**src/rtl/mem_access_sequencer_if.sv**
```systemverilog
// Two-requester load/store bus plus byte-wide memory port.
// master: requesters and memory; slave: the sequencer.
interface mem_access_sequencer_if;
  logic        req0_valid;
  logic        req0_write;
  logic [2:0]  req0_funct3;
  logic [63:0] req0_addr;
  logic [63:0] req0_wdata;
  logic        req0_ready;
  logic        req0_done;
  logic [63:0] req0_rdata;
  logic        req0_err;

  logic        req1_valid;
  logic        req1_write;
  logic [2:0]  req1_funct3;
  logic [63:0] req1_addr;
  logic [63:0] req1_wdata;
  logic        req1_ready;
  logic        req1_done;
  logic [63:0] req1_rdata;
  logic        req1_err;

  logic [63:0] mem_addr;
  logic [7:0]  mem_wdata;
  logic        mem_we;
  logic [7:0]  mem_rdata;

  modport master (
    output req0_valid, req0_write, req0_funct3,
    output req0_addr, req0_wdata,
    input  req0_ready, req0_done, req0_rdata, req0_err,
    output req1_valid, req1_write, req1_funct3,
    output req1_addr, req1_wdata,
    input  req1_ready, req1_done, req1_rdata, req1_err,
    input  mem_addr, mem_wdata, mem_we,
    output mem_rdata
  );

  modport slave (
    input  req0_valid, req0_write, req0_funct3,
    input  req0_addr, req0_wdata,
    output req0_ready, req0_done, req0_rdata, req0_err,
    input  req1_valid, req1_write, req1_funct3,
    input  req1_addr, req1_wdata,
    output req1_ready, req1_done, req1_rdata, req1_err,
    output mem_addr, mem_wdata, mem_we,
    input  mem_rdata
  );
endinterface

```
**src/rtl/mem_access_sequencer.sv**
```systemverilog
// Round-robin two-requester RV64 load/store sequencer over a byte memory.
// Ports: clk, reset_n (sync, active-low), bus (slave), busy.
module mem_access_sequencer #(
  parameter int unsigned MEM_BYTES = 64
) (
  input  logic clk,
  input  logic reset_n,
  mem_access_sequencer_if.slave bus,
  output logic busy
);

  typedef enum logic [1:0] {
    IDLE   = 2'd0,
    ACCESS = 2'd1,
    RESP   = 2'd2
  } state_e;

  state_e      state_q, state_d;
  logic        write_q, write_d;
  logic [2:0]  funct3_q, funct3_d;
  logic [63:0] addr_q, addr_d;
  logic [63:0] wdata_q, wdata_d;
  logic [63:0] rbuf_q, rbuf_d;
  logic [2:0]  cnt_q, cnt_d;
  logic        gnt_q, gnt_d;
  logic        last_grant_q, last_grant_d;
  logic        err_q, err_d;

  logic        any_v;
  logic        sel;
  logic        s_write;
  logic [2:0]  s_f3;
  logic [63:0] s_addr;
  logic [63:0] s_wdata;
  logic [3:0]  s_n;
  logic        s_mis;
  logic [64:0] s_end;
  logic        s_oor;
  logic        s_ill;
  logic [2:0]  top_idx;
  logic [63:0] ext;

  // Selection of the candidate requester and its legality check.
  always_comb begin
    any_v = bus.req0_valid | bus.req1_valid;
    sel = (bus.req0_valid & bus.req1_valid)
        ? ~last_grant_q : bus.req1_valid;
    s_write = sel ? bus.req1_write  : bus.req0_write;
    s_f3    = sel ? bus.req1_funct3 : bus.req0_funct3;
    s_addr  = sel ? bus.req1_addr   : bus.req0_addr;
    s_wdata = sel ? bus.req1_wdata  : bus.req0_wdata;
    s_n     = 4'd1 << s_f3[1:0];
    s_mis   = |(s_addr & (64'(s_n) - 64'd1));
    // 65-bit sum so huge addresses cannot wrap into range
    s_end   = {1'b0, s_addr} + 65'(s_n);
    s_oor   = s_end > 65'(MEM_BYTES);
    s_ill   = s_mis | s_oor
            | (s_write & s_f3[2])
            | (~s_write & (s_f3 == 3'b111));
  end

  assign top_idx = 3'((4'd1 << funct3_q[1:0]) - 4'd1);

  // State register
  always_ff @(posedge clk) begin
    if (!reset_n) begin
      state_q      <= IDLE;
      write_q      <= 1'b0;
      funct3_q     <= 3'd0;
      addr_q       <= 64'd0;
      wdata_q      <= 64'd0;
      rbuf_q       <= 64'd0;
      cnt_q        <= 3'd0;
      gnt_q        <= 1'b0;
      last_grant_q <= 1'b1;
      err_q        <= 1'b0;
    end else begin
      state_q      <= state_d;
      write_q      <= write_d;
      funct3_q     <= funct3_d;
      addr_q       <= addr_d;
      wdata_q      <= wdata_d;
      rbuf_q       <= rbuf_d;
      cnt_q        <= cnt_d;
      gnt_q        <= gnt_d;
      last_grant_q <= last_grant_d;
      err_q        <= err_d;
    end
  end

  // Next-state logic
  always_comb begin
    state_d      = state_q;
    write_d      = write_q;
    funct3_d     = funct3_q;
    addr_d       = addr_q;
    wdata_d      = wdata_q;
    rbuf_d       = rbuf_q;
    cnt_d        = cnt_q;
    gnt_d        = gnt_q;
    last_grant_d = last_grant_q;
    err_d        = err_q;
    unique case (state_q)
      IDLE: begin
        if (any_v) begin
          gnt_d        = sel;
          last_grant_d = sel;
          write_d      = s_write;
          funct3_d     = s_f3;
          addr_d       = s_addr;
          wdata_d      = s_wdata;
          rbuf_d       = 64'd0;
          cnt_d        = 3'd0;
          err_d        = s_ill;
          state_d      = s_ill ? RESP : ACCESS;
        end
      end
      ACCESS: begin
        if (!write_q)
          rbuf_d[{cnt_q, 3'b000} +: 8] = bus.mem_rdata;
        cnt_d = cnt_q + 3'd1;
        if (cnt_q == top_idx)
          state_d = RESP;
      end
      RESP: begin
        cnt_d   = 3'd0;
        state_d = IDLE;
      end
      default: state_d = IDLE;
    endcase
  end

  // Outputs
  always_comb begin
    busy           = (state_q != IDLE);
    bus.req0_ready = 1'b0;
    bus.req1_ready = 1'b0;
    bus.req0_done  = 1'b0;
    bus.req1_done  = 1'b0;
    bus.req0_rdata = 64'd0;
    bus.req1_rdata = 64'd0;
    bus.req0_err   = 1'b0;
    bus.req1_err   = 1'b0;
    bus.mem_addr   = 64'd0;
    bus.mem_wdata  = 8'd0;
    bus.mem_we     = 1'b0;
    ext            = rbuf_q;
    unique case (funct3_q[1:0])
      2'b00: ext = {{56{~funct3_q[2] & rbuf_q[7]}},
                    rbuf_q[7:0]};
      2'b01: ext = {{48{~funct3_q[2] & rbuf_q[15]}},
                    rbuf_q[15:0]};
      2'b10: ext = {{32{~funct3_q[2] & rbuf_q[31]}},
                    rbuf_q[31:0]};
      default: ext = rbuf_q;
    endcase
    unique case (state_q)
      IDLE: begin
        // no grant while reset is asserted
        bus.req0_ready = any_v & ~sel & reset_n;
        bus.req1_ready = any_v & sel & reset_n;
      end
      ACCESS: begin
        bus.mem_addr = addr_q + {61'd0, cnt_q};
        // a reset edge must not commit the in-flight byte
        bus.mem_we   = write_q & reset_n;
        if (write_q)
          bus.mem_wdata = wdata_q[{cnt_q, 3'b000} +: 8];
      end
      RESP: begin
        if (gnt_q) begin
          bus.req1_done  = 1'b1;
          bus.req1_err   = err_q;
          bus.req1_rdata = err_q ? 64'd0 : ext;
        end else begin
          bus.req0_done  = 1'b1;
          bus.req0_err   = err_q;
          bus.req0_rdata = err_q ? 64'd0 : ext;
        end
      end
      default: ;
    endcase
  end

endmodule
```
**src/flat_wrapper.sv**
```systemverilog
// flat-port wrapper written by rule: the top's interface ports become plain ports
module mem_access_sequencer_flat 
#(
  parameter int unsigned MEM_BYTES = 64
)
  (clk, reset_n, busy, bus_req0_valid, bus_req0_write, bus_req0_funct3, bus_req0_addr, bus_req0_wdata, bus_req0_ready, bus_req0_done, bus_req0_rdata, bus_req0_err, bus_req1_valid, bus_req1_write, bus_req1_funct3, bus_req1_addr, bus_req1_wdata, bus_req1_ready, bus_req1_done, bus_req1_rdata, bus_req1_err, bus_mem_addr, bus_mem_wdata, bus_mem_we, bus_mem_rdata);
  mem_access_sequencer_if bus_i ();
  input  logic clk;
  input  logic reset_n;
  output logic busy;
  input wire logic [$bits(bus_i.req0_valid)-1:0] bus_req0_valid;
  input wire logic [$bits(bus_i.req0_write)-1:0] bus_req0_write;
  input wire logic [$bits(bus_i.req0_funct3)-1:0] bus_req0_funct3;
  input wire logic [$bits(bus_i.req0_addr)-1:0] bus_req0_addr;
  input wire logic [$bits(bus_i.req0_wdata)-1:0] bus_req0_wdata;
  output wire logic [$bits(bus_i.req0_ready)-1:0] bus_req0_ready;
  output wire logic [$bits(bus_i.req0_done)-1:0] bus_req0_done;
  output wire logic [$bits(bus_i.req0_rdata)-1:0] bus_req0_rdata;
  output wire logic [$bits(bus_i.req0_err)-1:0] bus_req0_err;
  input wire logic [$bits(bus_i.req1_valid)-1:0] bus_req1_valid;
  input wire logic [$bits(bus_i.req1_write)-1:0] bus_req1_write;
  input wire logic [$bits(bus_i.req1_funct3)-1:0] bus_req1_funct3;
  input wire logic [$bits(bus_i.req1_addr)-1:0] bus_req1_addr;
  input wire logic [$bits(bus_i.req1_wdata)-1:0] bus_req1_wdata;
  output wire logic [$bits(bus_i.req1_ready)-1:0] bus_req1_ready;
  output wire logic [$bits(bus_i.req1_done)-1:0] bus_req1_done;
  output wire logic [$bits(bus_i.req1_rdata)-1:0] bus_req1_rdata;
  output wire logic [$bits(bus_i.req1_err)-1:0] bus_req1_err;
  output wire logic [$bits(bus_i.mem_addr)-1:0] bus_mem_addr;
  output wire logic [$bits(bus_i.mem_wdata)-1:0] bus_mem_wdata;
  output wire logic [$bits(bus_i.mem_we)-1:0] bus_mem_we;
  input wire logic [$bits(bus_i.mem_rdata)-1:0] bus_mem_rdata;
  assign bus_i.req0_valid = bus_req0_valid;
  assign bus_i.req0_write = bus_req0_write;
  assign bus_i.req0_funct3 = bus_req0_funct3;
  assign bus_i.req0_addr = bus_req0_addr;
  assign bus_i.req0_wdata = bus_req0_wdata;
  assign bus_req0_ready = bus_i.req0_ready;
  assign bus_req0_done = bus_i.req0_done;
  assign bus_req0_rdata = bus_i.req0_rdata;
  assign bus_req0_err = bus_i.req0_err;
  assign bus_i.req1_valid = bus_req1_valid;
  assign bus_i.req1_write = bus_req1_write;
  assign bus_i.req1_funct3 = bus_req1_funct3;
  assign bus_i.req1_addr = bus_req1_addr;
  assign bus_i.req1_wdata = bus_req1_wdata;
  assign bus_req1_ready = bus_i.req1_ready;
  assign bus_req1_done = bus_i.req1_done;
  assign bus_req1_rdata = bus_i.req1_rdata;
  assign bus_req1_err = bus_i.req1_err;
  assign bus_mem_addr = bus_i.mem_addr;
  assign bus_mem_wdata = bus_i.mem_wdata;
  assign bus_mem_we = bus_i.mem_we;
  assign bus_i.mem_rdata = bus_mem_rdata;
  mem_access_sequencer #(.MEM_BYTES(MEM_BYTES)) u_core (.clk(clk), .reset_n(reset_n), .bus(bus_i), .busy(busy));
endmodule
```
**config.mk**
```make
export PLATFORM = ihp-sg13g2
export DESIGN_NAME = mem_access_sequencer_flat
export DESIGN_NICKNAME = d
export VERILOG_FILES = /design/src/rtl/mem_access_sequencer_if.sv /design/src/rtl/mem_access_sequencer.sv /design/src/flat_wrapper.sv
export SDC_FILE = /design/constraint.sdc
export NUM_CORES = 1
export LEC_CHECK = 0
export BUFFER_PORTS_ARGS = -buffer_cell sg13g2_buf_1
export CAP_MARGIN = 20
export CORE_UTILIZATION = 50
export CTS_CLUSTER_SIZE = 5
export DETAILED_ROUTE_END_ITERATION = 16
export GPL_TIMING_DRIVEN = 1
export HOLD_SLACK_MARGIN = 0.15
export PLACE_DENSITY = 0.76
export SETUP_SLACK_MARGIN = 0.02
export SLEW_MARGIN = 20
export SYNTH_ARGS = -nofsm -noshare
export SYNTH_HDL_FRONTEND = slang
export SYNTH_SLANG_ARGS = --single-unit
```
**constraint.sdc**
```tcl
create_clock -name clk -period 2.9 [get_ports clk]
set_clock_uncertainty 0.1 [all_clocks]
set_input_delay 0 -clock clk [delete_from_list [all_inputs] [get_ports clk]]
set_output_delay 0 -clock clk [all_outputs]
set_load 0.01 [all_outputs]
```
==> run_results.csv, run 1 <==
group,metric,value,unit
setup_path,rr_startpoint,"u_core.last_grant_q$_SDFFE_PN1P_",
routing,route.metal4.wl,8.63,mm
die,boundaryPins,484,
clocking,cts_tree,"built",
clocking,cts_buffers,50,
synthesis,yosysSeqAreaShare,35.2,%
placed_design,port_buffers,483,
routing,via_count,19900,
pwr,p_leak,1280,nW
placed_design,dp.cells,2854,
setup_path,start_kind,"input port",
routing,metal3WireLength,39.4,mm
final_layout,finalNonFillerCells,3205,
setup_path,rrSetupSlack,0.12,ns
clocking,clk_path_buf_depth,3,
clocking,cts_sinks,204,
pwr,vdd.ir_drop.worst,8190,uV
synthesis,synthesis.area,28400,um2
pwr,p_per_area,226,nW/um2
clocking,clk_pin_slew_worst_paths,0.02,ns
die,die_h,273,um
placed_design,dp_hpwl,67.3,mm
die,taps,0,
clocking,root_buffer,"buf_8",
final_layout,area_growth,40.7,%
routing,drt-wirelength-per-cell,28.6,um
synthesis,synth_cell_types,37,
die,rows,62,
placed_design,gp_congestion,0.610,
global_routing,antenna_found_initial,0,
timing,worst_pin_slew,0.765,ns
routing,wl_metal2,43.2,mm
synthesis,syn_avg_cell_area,12.7,um2
die,die_w,273,um
clocking,insertion_delay,0.32,ns
die,initial_core_util,50.9,%
timing,period_share,97.9,%
setup_path,crit_arrival,2.94,ns
synthesis,yosys_most_used_dff,"dfrbpq_1",
pwr,p_clk_share,40.8,%
pwr,power,9.05,mW
timing,drv_fanout,0,
setup_path,crit_start,"bus_req1_valid",
final_layout,fillCellCount,2556,
setup_path,required,3.00,ns
min_path,hold_start,"u_core.rbuf_q[37]$_SDFFE_PN0P_",
timing,fmax,352,MHz
min_path,hp-class,"reg -> reg",
routing,avgViaCountPerCell,6.21,
timing,hold_viol,0,
timing,setup_tns,0,ns
status,status,"finished clean",
pwr,switching_share,20.2,%
pwr,share_comb_of_total_power,13.9,%
die,dieArea,74700,um2
final_layout,drive_gt1_share,2.90,%
die,core-area,55800,um2
pwr,intPower,7.22,mW
clocking,cts.htree.levels,3,
synthesis,yosys_warnings,1,
timing,slew-limit-headroom,69.5,%
synthesis,ys_ff_latch,204,
setup_path,crit_type,"in -> reg",
setup_path,worstSetupEndpointType,"flop",
pwr,p_switching,1.83,mW
synthesis,syn_inst,2229,
global_routing,grt_first_pass_wirelength,136,mm
pwr,power_frac_seq,45.3,%
timing,period_minus_slack,2.84,ns
final_layout,final_area,40000,um2
job,cap_violations,0,
setup_path,crit_fanout,7,
global_routing,grt_pass1_vias,19300,
timing,slew_violations,0,
routing,wl,91.6,mm
placed_design,place_area,32800,um2
routing,first_pass_iters,7,
routing,route.detailed.drc,0,
final_layout,nNetsFinal,3475,
global_routing,overflow,0,
routing,drt.antenna.violating_nets,0,
global_routing,grt_max_degree,9,
global_routing,track_usage,15.5,%
timing,grt_setup_unrepaired,"true",
final_layout,num_antenna_cells,0,
timing,setup_viol,0,
routing,drt_iter0_markers,1513,
==> cells by family (layout without fill, tap and decap cells) <==
| logic type | after synthesis | after routing | synth area share, % |
|---|---|---|---|
| AO/OA/AOI/OAI | 513 | 513 | 17.2 |
| XOR/XNOR | 86 | 86 | 4.39 |
| buffers and inverters | 324 | 1097 | 8.52 |
| flip-flops | 204 | 204 | 35.2 |
| multiplexers | 46 | 46 | 4.13 |
| other | 1 | 204 | 0.0256 |
| AND/OR/NAND/NOR | 1055 | 1055 | 30.5 |
==> area by class of cell <==
| class | instances | area (um2) | share of cell area [%] |
|---|---|---|---|
| multi-input cells | 1700 | 16000 | 40.1 |
| tie cells | 204 | 1480 | 3.70 |
| clock buffers | 57 | 2390 | 5.98 |
| repair buffers | 995 | 9840 | 24.6 |
| inverters | 44 | 240 | 0.599 |
| clock inverters | 1 | 5.44 | 0.0136 |
| flip-flops and latches | 204 | 9990 | 25.0 |
==> cells in the final DEF (no fill, tap or decap), drive strengths merged, types with 51 or more instances in the layout <==
master | synthesis | layout
nand4 | 55 | 55
a21oi | 367 | 367
nand3 | 68 | 68
nand2 | 333 | 333
a22oi | 62 | 62
dlygate4sd3 | 0 | 282
dfrbpq | 204 | 204
tiehi | 1 | 204
xnor2 | 51 | 51
nor2 | 382 | 382
o21ai | 57 | 57
nor3 | 62 | 62
buf | 280 | 770
==> path summary, 6_finish.rpt <==
| check | endpoint | depth (start not counted) |
|---|---|---|
| max | u_core.err_q$_SDFFE_PN0P_ | 16 |
| min | u_core.rbuf_q[37]$_SDFFE_PN0P_ | 2 |
| max reg2reg | u_core.wdata_q[46]$_SDFFE_PN0P_ | 14 |
| min reg2reg | u_core.rbuf_q[37]$_SDFFE_PN0P_ | 2 |
==> power groups by stage <==
stage	Clock (mW)	Combinational, mW	Sequential [mW]
after floorplan	0	0.606	4.06
after global placement	0	0.845	4.12
after detailed placement	0	0.864	4.12
after CTS	3.68	1.18	4.10
after global routing	3.81	1.36	4.11
final	3.69	1.26	4.10
==> registers in the layout, summed over array words and instances (netlist names) <==
signal               count
u_core.addr_q           64
u_core.rbuf_q           64
u_core.wdata_q          64
u_core.cnt_q             3
u_core.funct3_q          3
u_core.state_q           2
u_core.err_q             1
u_core.gnt_q             1
u_core.last_grant_q      1
u_core.write_q           1
==> per-stage QoR <==
step / utilization, % / hold WS (ns) / setup WS [ns]
final: 71.6 / 0.200 / 0.0596
after floorplan: - / 0.0783 / 0.734
after global placement: 58.8 / 0.149 / 0.325
after detailed placement: 58.8 / 0.150 / 0.284
after CTS: 71.4 / 0.152 / 0.0336
after global routing: 71.6 / 0.213 / 0.00175
==> timing repair <==
action,in CTS,in global routing
setup endpoints to repair,8,52
resized for setup,0,13
setup buffers,1,10
hold buffers,282,0
endpoints found under the hold margin,204,0
pin swaps,1,4
==> worst max-delay path, stage by stage <==
cell           delay, ns
buf_1               0.07
dlygate4sd3_1       0.39
buf_1               0.16
nand2_1             0.10
dlygate4sd3_1       0.42
nor2_2              0.12
nand4_1             0.14
buf_4               0.12
a21o_1              0.17
buf_2               0.14
nor4_1              0.18
mux2_1              0.18
nand4_1             0.18
or4_1               0.23
or4_1               0.24
nor2b_1             0.08
==> routing by layer <==
metal,vias up,share of wire [%],track usage (%)
Metal1,9427,-,-
Metal2,9189,47,37.5
Metal3,1241,43,23.6
Metal4,35,9.4,2.02
Metal5,-,0.47,0.196
==> cells in the mapped netlist (13+ instances only) <==
master      n  area share (%)
dfrbpq_1  204              35
nor3_1     56             1.8
buf_2      21            0.67
a21o_1     15            0.67
nand2b_1   22            0.70
nand4_1    55             2.1
a21oi_1   367              12
nor4_1     22            0.84
o21ai_1    57             1.8
and2_1     46             1.5
xnor2_1    51             2.6
xor2_1     35             1.8
mux2_1     29             1.9
and3_1     13            0.58
inv_1      44            0.84
mux4_1     17             2.3
nand3_1    68             2.2
nand2_1   332             8.5
a22oi_1    62             2.4
buf_1     250             6.4
nor2_1    381             9.7
(Power assumes the default switching activity.)
==> run 2, diff against run 1 <==
--- a/config.mk
+++ b/config.mk
@@ -8,12 +8,13 @@
 export BUFFER_PORTS_ARGS = -buffer_cell sg13g2_buf_1
 export CAP_MARGIN = 20
 export CORE_UTILIZATION = 50
+export CTS_BUF_LIST = sg13g2_buf_8
 export CTS_CLUSTER_SIZE = 5
 export DETAILED_ROUTE_END_ITERATION = 16
 export GPL_TIMING_DRIVEN = 1
 export HOLD_SLACK_MARGIN = 0.15
 export PLACE_DENSITY = 0.76
-export SETUP_SLACK_MARGIN = 0.02
+export SETUP_SLACK_MARGIN = 0.5
 export SLEW_MARGIN = 20
 export SYNTH_ARGS = -nofsm -noshare
 export SYNTH_HDL_FRONTEND = slang
==> run_results.csv, run 2 (synthesized netlist as in run 1, its figures left out) <==
group,metric,value,unit
status,status,"finished clean",
final_layout,most-common-layout-cells,"693 x buf_1, 365 x nor2_1, 362 x a21oi_1",
final_layout,area_growth,40.5,%
clocking,cts.htree.levels,3,
placed_design,gp_congestion,0.610,
final_layout,nNetsFinal,3527,
die,core-area,55800,um2
clocking,insertion_delay,0.29,ns
timing,grt_setup_unrepaired,"true",
global_routing,track_usage,15.8,%
timing,period_share,90.4,%
setup_path,start_kind,"flop",
setup_path,crit_type,"reg -> out",
die,boundaryPins,484,
timing,setup_viol,0,
clocking,cts_buffers,50,
clocking,cts_tree,"built",
global_routing,antenna_found_initial,0,
pwr,power,7.68,mW
setup_path,required,2.80,ns
min_path,hp-class,"reg -> reg",
global_routing,overflow,0,
clocking,cts_sinks,204,
setup_path,cpMostUsedCell,"buf_1",
setup_path,crit_fanout,4,
die,rows,62,
clocking,clk_pin_slew_worst_paths,0.03,ns
pwr,p_leak,1270,nW
pwr,p_per_area,193,nW/um2
routing,via_count,20600,
final_layout,num_antenna_cells,0,
routing,route.detailed.drc,0,
die,taps,0,
placed_design,port_buffers,483,
routing,first_pass_iters,5,
placed_design,dp_hpwl,67.3,mm
final_layout,drive_gt1_share,6.05,%
setup_path,crit_family,"buffers and inverters",
setup_path,crit_arrival,2.52,ns
routing,avgViaCountPerCell,6.33,
timing,fmax,382,MHz
final_layout,final_core_util,71.5,%
timing,hold_viol,0,
final_layout,reg.largest.list,"u_core.addr_q: 64 flops, u_core.rbuf_q: 64 flops, u_core.wdata_q: 64 flops",
routing,drt.antenna.violating_nets,0,
setup_path,crit_chain,"a21o_2 > a221oi_1 > nor4_2 > nand4_1 > buf_1 > buf_2 > buf_2 > buf_1 > buf_1 > buf_1 > buf_1 > buf_1 > buf_1 > buf_1 > buf_1 > buf_1 > buf_1 > buf_1 > buf_1 > buf_2 > xnor2_1 > nor2_2 > buf_2",
final_layout,final_common_cell,"buf_1",
timing,setup_tns,0,ns
routing,wl,96.0,mm
global_routing,grt_pass1_vias,19400,
routing,drt_iter0_markers,1884,
setup_path,cpMaxStageDelayCell,"dfrbpq_2",
die,dieArea,74700,um2
timing,period_minus_slack,2.62,ns
setup_path,worstSetupEndpointType,"output pin",
setup_path,rrSetupSlack,0.53,ns
timing,slew-limit-headroom,69.6,%
job,cap_violations,0,
global_routing,grt_first_pass_wirelength,138,mm
die,initial_core_util,50.9,%
die,die_h,273,um
setup_path,worst-path-buf-inv,17,
timing,drv_fanout,0,
clocking,clk_path_buf_depth,3,
global_routing,grt_max_degree,9,
clocking,root_buffer,"buf_8",
routing,drt-wirelength-per-cell,29.5,um
timing,slew_violations,0,
die,die_w,273,um
setup_path,cp_slowest_stage_delay,0.20,ns
pwr,vdd.ir_drop.worst,4320,uV
timing,worst_pin_slew,0.762,ns
==> run 2: final cells by class <==
cell class,instances,area [um2]
multi-input combinational,1700,16200
fill,2578,15900
timing repair buffer,1047,10600
sequential,204,10000
tie,204,1480
clock buffer,57,1340
inverter,44,240
clock inverter,1,5.44
==> run 2: routing by layer <==
| layer | GRT usage [%] | vias to the layer above | wire length, um |
|---|---|---|---|
| Metal4 | 2.20 | 31 | 10900 |
| Metal3 | 23.8 | 1538 | 40300 |
| Metal2 | 38.6 | 9524 | 44500 |
| Metal5 | 0.0839 | - | 266 |
| Metal1 | - | 9513 | - |
==> run 2: stage by stage <==
step	area (um2)	hold WS, ns	cells	worst slack, ns
global placement	32800	0.149	2854	0.325
floorplan	29900	0.0783	2432	0.734
global route	39900	0.215	3257	0.0680
CTS	39100	0.158	3227	0.397
finish	39900	0.200	3257	0.280
detailed placement	32800	0.150	2854	0.284
==> run 2: what timing repair did <==
action                                 CTS  global route
resized for setup                       36           108
setup buffers                           37            30
endpoints found under the hold margin  204             0
pin swaps                               21            44
hold buffers                           278             0
setup endpoints to repair               57            95
==> run 2: where the power goes <==
group | internal, mW | switching [mW]
Clock | 1.44 | 0.887
Sequential | 4.00 | 0.101
Combinational | 0.589 | 0.667
==> run 2: path summary, 6_finish.rpt <==
check	startpoint	end	cells past startpoint
max reg2reg	u_core.last_grant_q$_SDFFE_PN1P_	u_core.err_q$_SDFFE_PN0P_	13
max	u_core.cnt_q[0]$_SDFFE_PN0P_	bus_mem_addr[17]	23
min reg2reg	u_core.rbuf_q[37]$_SDFFE_PN0P_	u_core.rbuf_q[37]$_SDFFE_PN0P_	2
min	u_core.rbuf_q[37]$_SDFFE_PN0P_	u_core.rbuf_q[37]$_SDFFE_PN0P_	2
==> run 2: worst min-delay path, stage by stage, from the launching register on <==
cell and delay (ns):
dfrbpq_1 0.17, nand2b_1 0.04, a21oi_1 0.05
==> run 3, diff against run 2 <==
==> constraint.sdc (replaced) <==
create_clock -name clk -period 2.75 [get_ports clk]
set_clock_uncertainty 0.1 [all_clocks]
set_input_delay 0 -clock clk [delete_from_list [all_inputs] [get_ports clk]]
set_output_delay 0 -clock clk [all_outputs]
set_load 0.01 [all_outputs]
==> run_results.csv, run 3 (synthesized netlist as in run 1, its figures left out) <==
group,metric,value,unit
die,dieArea,74700,um2
timing,setup_viol,0,
setup_path,rr_startpoint,"u_core.last_grant_q$_SDFFE_PN1P_",
routing,drt.antenna.violating_nets,0,
final_layout,regArea,10000,um2
final_layout,multi_input_area,16300,um2
clocking,cts_buffers,50,
pwr,p_leak,1240,nW
placed_design,dp.cells,2863,
die,die_w,273,um
timing,drv_fanout,0,
placed_design,gp_congestion,0.610,
min_path,hold_start,"u_core.state_q[0]$_SDFFE_PN0P_",
global_routing,track_usage,16.1,%
final_layout,area_growth,43.6,%
routing,drt-wirelength-per-cell,29.7,um
global_routing,overflow,0,
timing,period_share,99.2,%
final_layout,most-common-layout-cells,"750 x buf_1, 361 x nor2_1, 359 x a21oi_1",
timing,hold_viol,0,
die,rows,62,
clocking,cts_tree,"built",
die,initial_core_util,50.9,%
die,die_h,273,um
setup_path,start_kind,"flop",
min_path,hold_depth,2,
pwr,power_frac_seq,53.2,%
pwr,p_per_area,199,nW/um2
die,boundaryPins,484,
pwr,share_comb_of_total_power,16.5,%
min_path,hold_end,"u_core.state_q[1]$_SDFFE_PN0P_",
global_routing,grt_max_degree,9,
routing,via_count,21200,
timing,grt_setup_unrepaired,"true",
placed_design,port_buffers,483,
die,core-area,55800,um2
final_layout,drive_gt1_share,7.87,%
clocking,cts_sinks,204,
setup_path,timing.rr.end,"u_core.err_q$_SDFFE_PN0P_",
final_layout,finalNonFillerCells,3355,
clocking,insertion_delay,0.29,ns
pwr,vdd.ir_drop.worst,8070,uV
timing,period_minus_slack,2.73,ns
status,status,"finished clean",
pwr,switching_share,21.8,%
clocking,root_buffer,"buf_8",
routing,wl,99.8,mm
global_routing,grt_pass1_vias,19400,
setup_path,rrSetupSlack,0.51,ns
placed_design,pre_cts_ws,0.240,ns
pwr,p_switching,1.77,mW
timing,worst_pin_slew,0.759,ns
clocking,cts.htree.levels,3,
setup_path,required,2.65,ns
pwr,power,8.12,mW
final_layout,final_common_cell,"buf_1",
timing,setup_tns,0,ns
routing,avgViaCountPerCell,6.31,
setup_path,crit_fanout,4,
final_layout,fillCellCount,2473,
pwr,intPower,6.35,mW
final_layout,final_core_util,73.1,%
global_routing,grt_first_pass_wirelength,141,mm
setup_path,crit_arrival,2.63,ns
clocking,clk_path_buf_depth,3,
routing,route.detailed.drc,0,
timing,fmax,367,MHz
setup_path,crit_type,"reg -> out",
die,taps,0,
timing,slew_violations,0,
final_layout,nNetsFinal,3624,
routing,first_pass_iters,6,
placed_design,dp_hpwl,68.0,mm
timing,slew-limit-headroom,69.7,%
pwr,p_clk_share,30.3,%
setup_path,worstSetupEndpointType,"output pin",
timing,setup_slack,0.0226,ns
clocking,clk_pin_slew_worst_paths,0.03,ns
final_layout,reg.largest.list,"u_core.addr_q: 64 flops, u_core.rbuf_q: 64 flops, u_core.wdata_q: 64 flops",
min_path,hp-class,"reg -> reg",
global_routing,antenna_found_initial,0,
setup_path,r2r_cells,13,
job,cap_violations,0,
routing,drt_iter0_markers,1893,
==> run 3: critical path, cell delays in order, from the launching register on <==
cell and delay (ns):
dfrbpq_2 0.20, and3_1 0.14, buf_1 0.09, buf_1 0.07, buf_1 0.06, buf_1 0.08
buf_1 0.09, buf_1 0.09, buf_1 0.08, buf_1 0.07, buf_1 0.06, buf_1 0.06
buf_1 0.06, buf_1 0.07, buf_1 0.08, buf_1 0.07, buf_1 0.08, buf_1 0.08
buf_1 0.08, buf_1 0.08, buf_1 0.07, buf_1 0.07, buf_1 0.07, buf_1 0.07
a21oi_1 0.06, xnor2_1 0.13, nor2_1 0.06, buf_2 0.11
==> run 3: worst max path at each step <==
stage / slack (ns) / end / from
finish: 0.02 / bus_mem_addr[2] / u_core.addr_q[1]$_SDFFE_PN0P_
floorplan: 0.58 / u_core.err_q$_SDFFE_PN0P_ / u_core.last_grant_q$_SDFFE_PN1P_
global route: -0.14 / bus_mem_addr[2] / u_core.addr_q[1]$_SDFFE_PN0P_
CTS: 0.27 / bus_mem_addr[63] / u_core.cnt_q[0]$_SDFFE_PN0P_
detailed placement: 0.24 / u_core.err_q$_SDFFE_PN0P_ / bus_req0_addr[16]
global placement: 0.30 / u_core.err_q$_SDFFE_PN0P_ / bus_req0_addr[15]
==> run 3: power groups by stage <==
stage / registers, mW / clock network [mW] / logic [mW]
floorplan: 4.29 / 0 / 0.639
global placement: 4.34 / 0 / 0.895
detailed placement: 4.35 / 0 / 0.916
CTS: 4.32 / 2.43 / 1.21
global route: 4.33 / 2.59 / 1.43
finish: 4.32 / 2.46 / 1.34
==> run 3: what timing repair did <==
action,in CTS,in global routing
hold endpoints to repair,204,1
setup buffers,68,84
hold buffers,280,1
setup endpoints to repair,54,121
pin swaps,39,48
resized for setup,82,112
==> run 3: area by class of cell <==
| type | instances | area share [%] |
|---|---|---|
| inverters | 44 | 0.587 |
| clock buffers | 57 | 3.30 |
| repair buffers | 1144 | 27.9 |
| flip-flops and latches | 204 | 24.6 |
| multi-input cells | 1700 | 40.0 |
| clock inverters | 1 | 0.0133 |
| diodes | 1 | 0.0133 |
| tie cells | 204 | 3.63 |
==> run 3: layer usage <==
layer / wire, um / track usage (%)
Metal2: 46000 / 39.2
Metal3: 41000 / 24.1
Metal4: 12300 / 2.68
Metal5: 535 / 0.154
==> run 3: per-stage QoR <==
step	hold slack [ns]	area, um2
after floorplan	0.0783	29900
after global placement	0.148	32900
after detailed placement	0.150	32900
after CTS	0.177	39600
after global routing	0.204	40800
final	0.201	40800
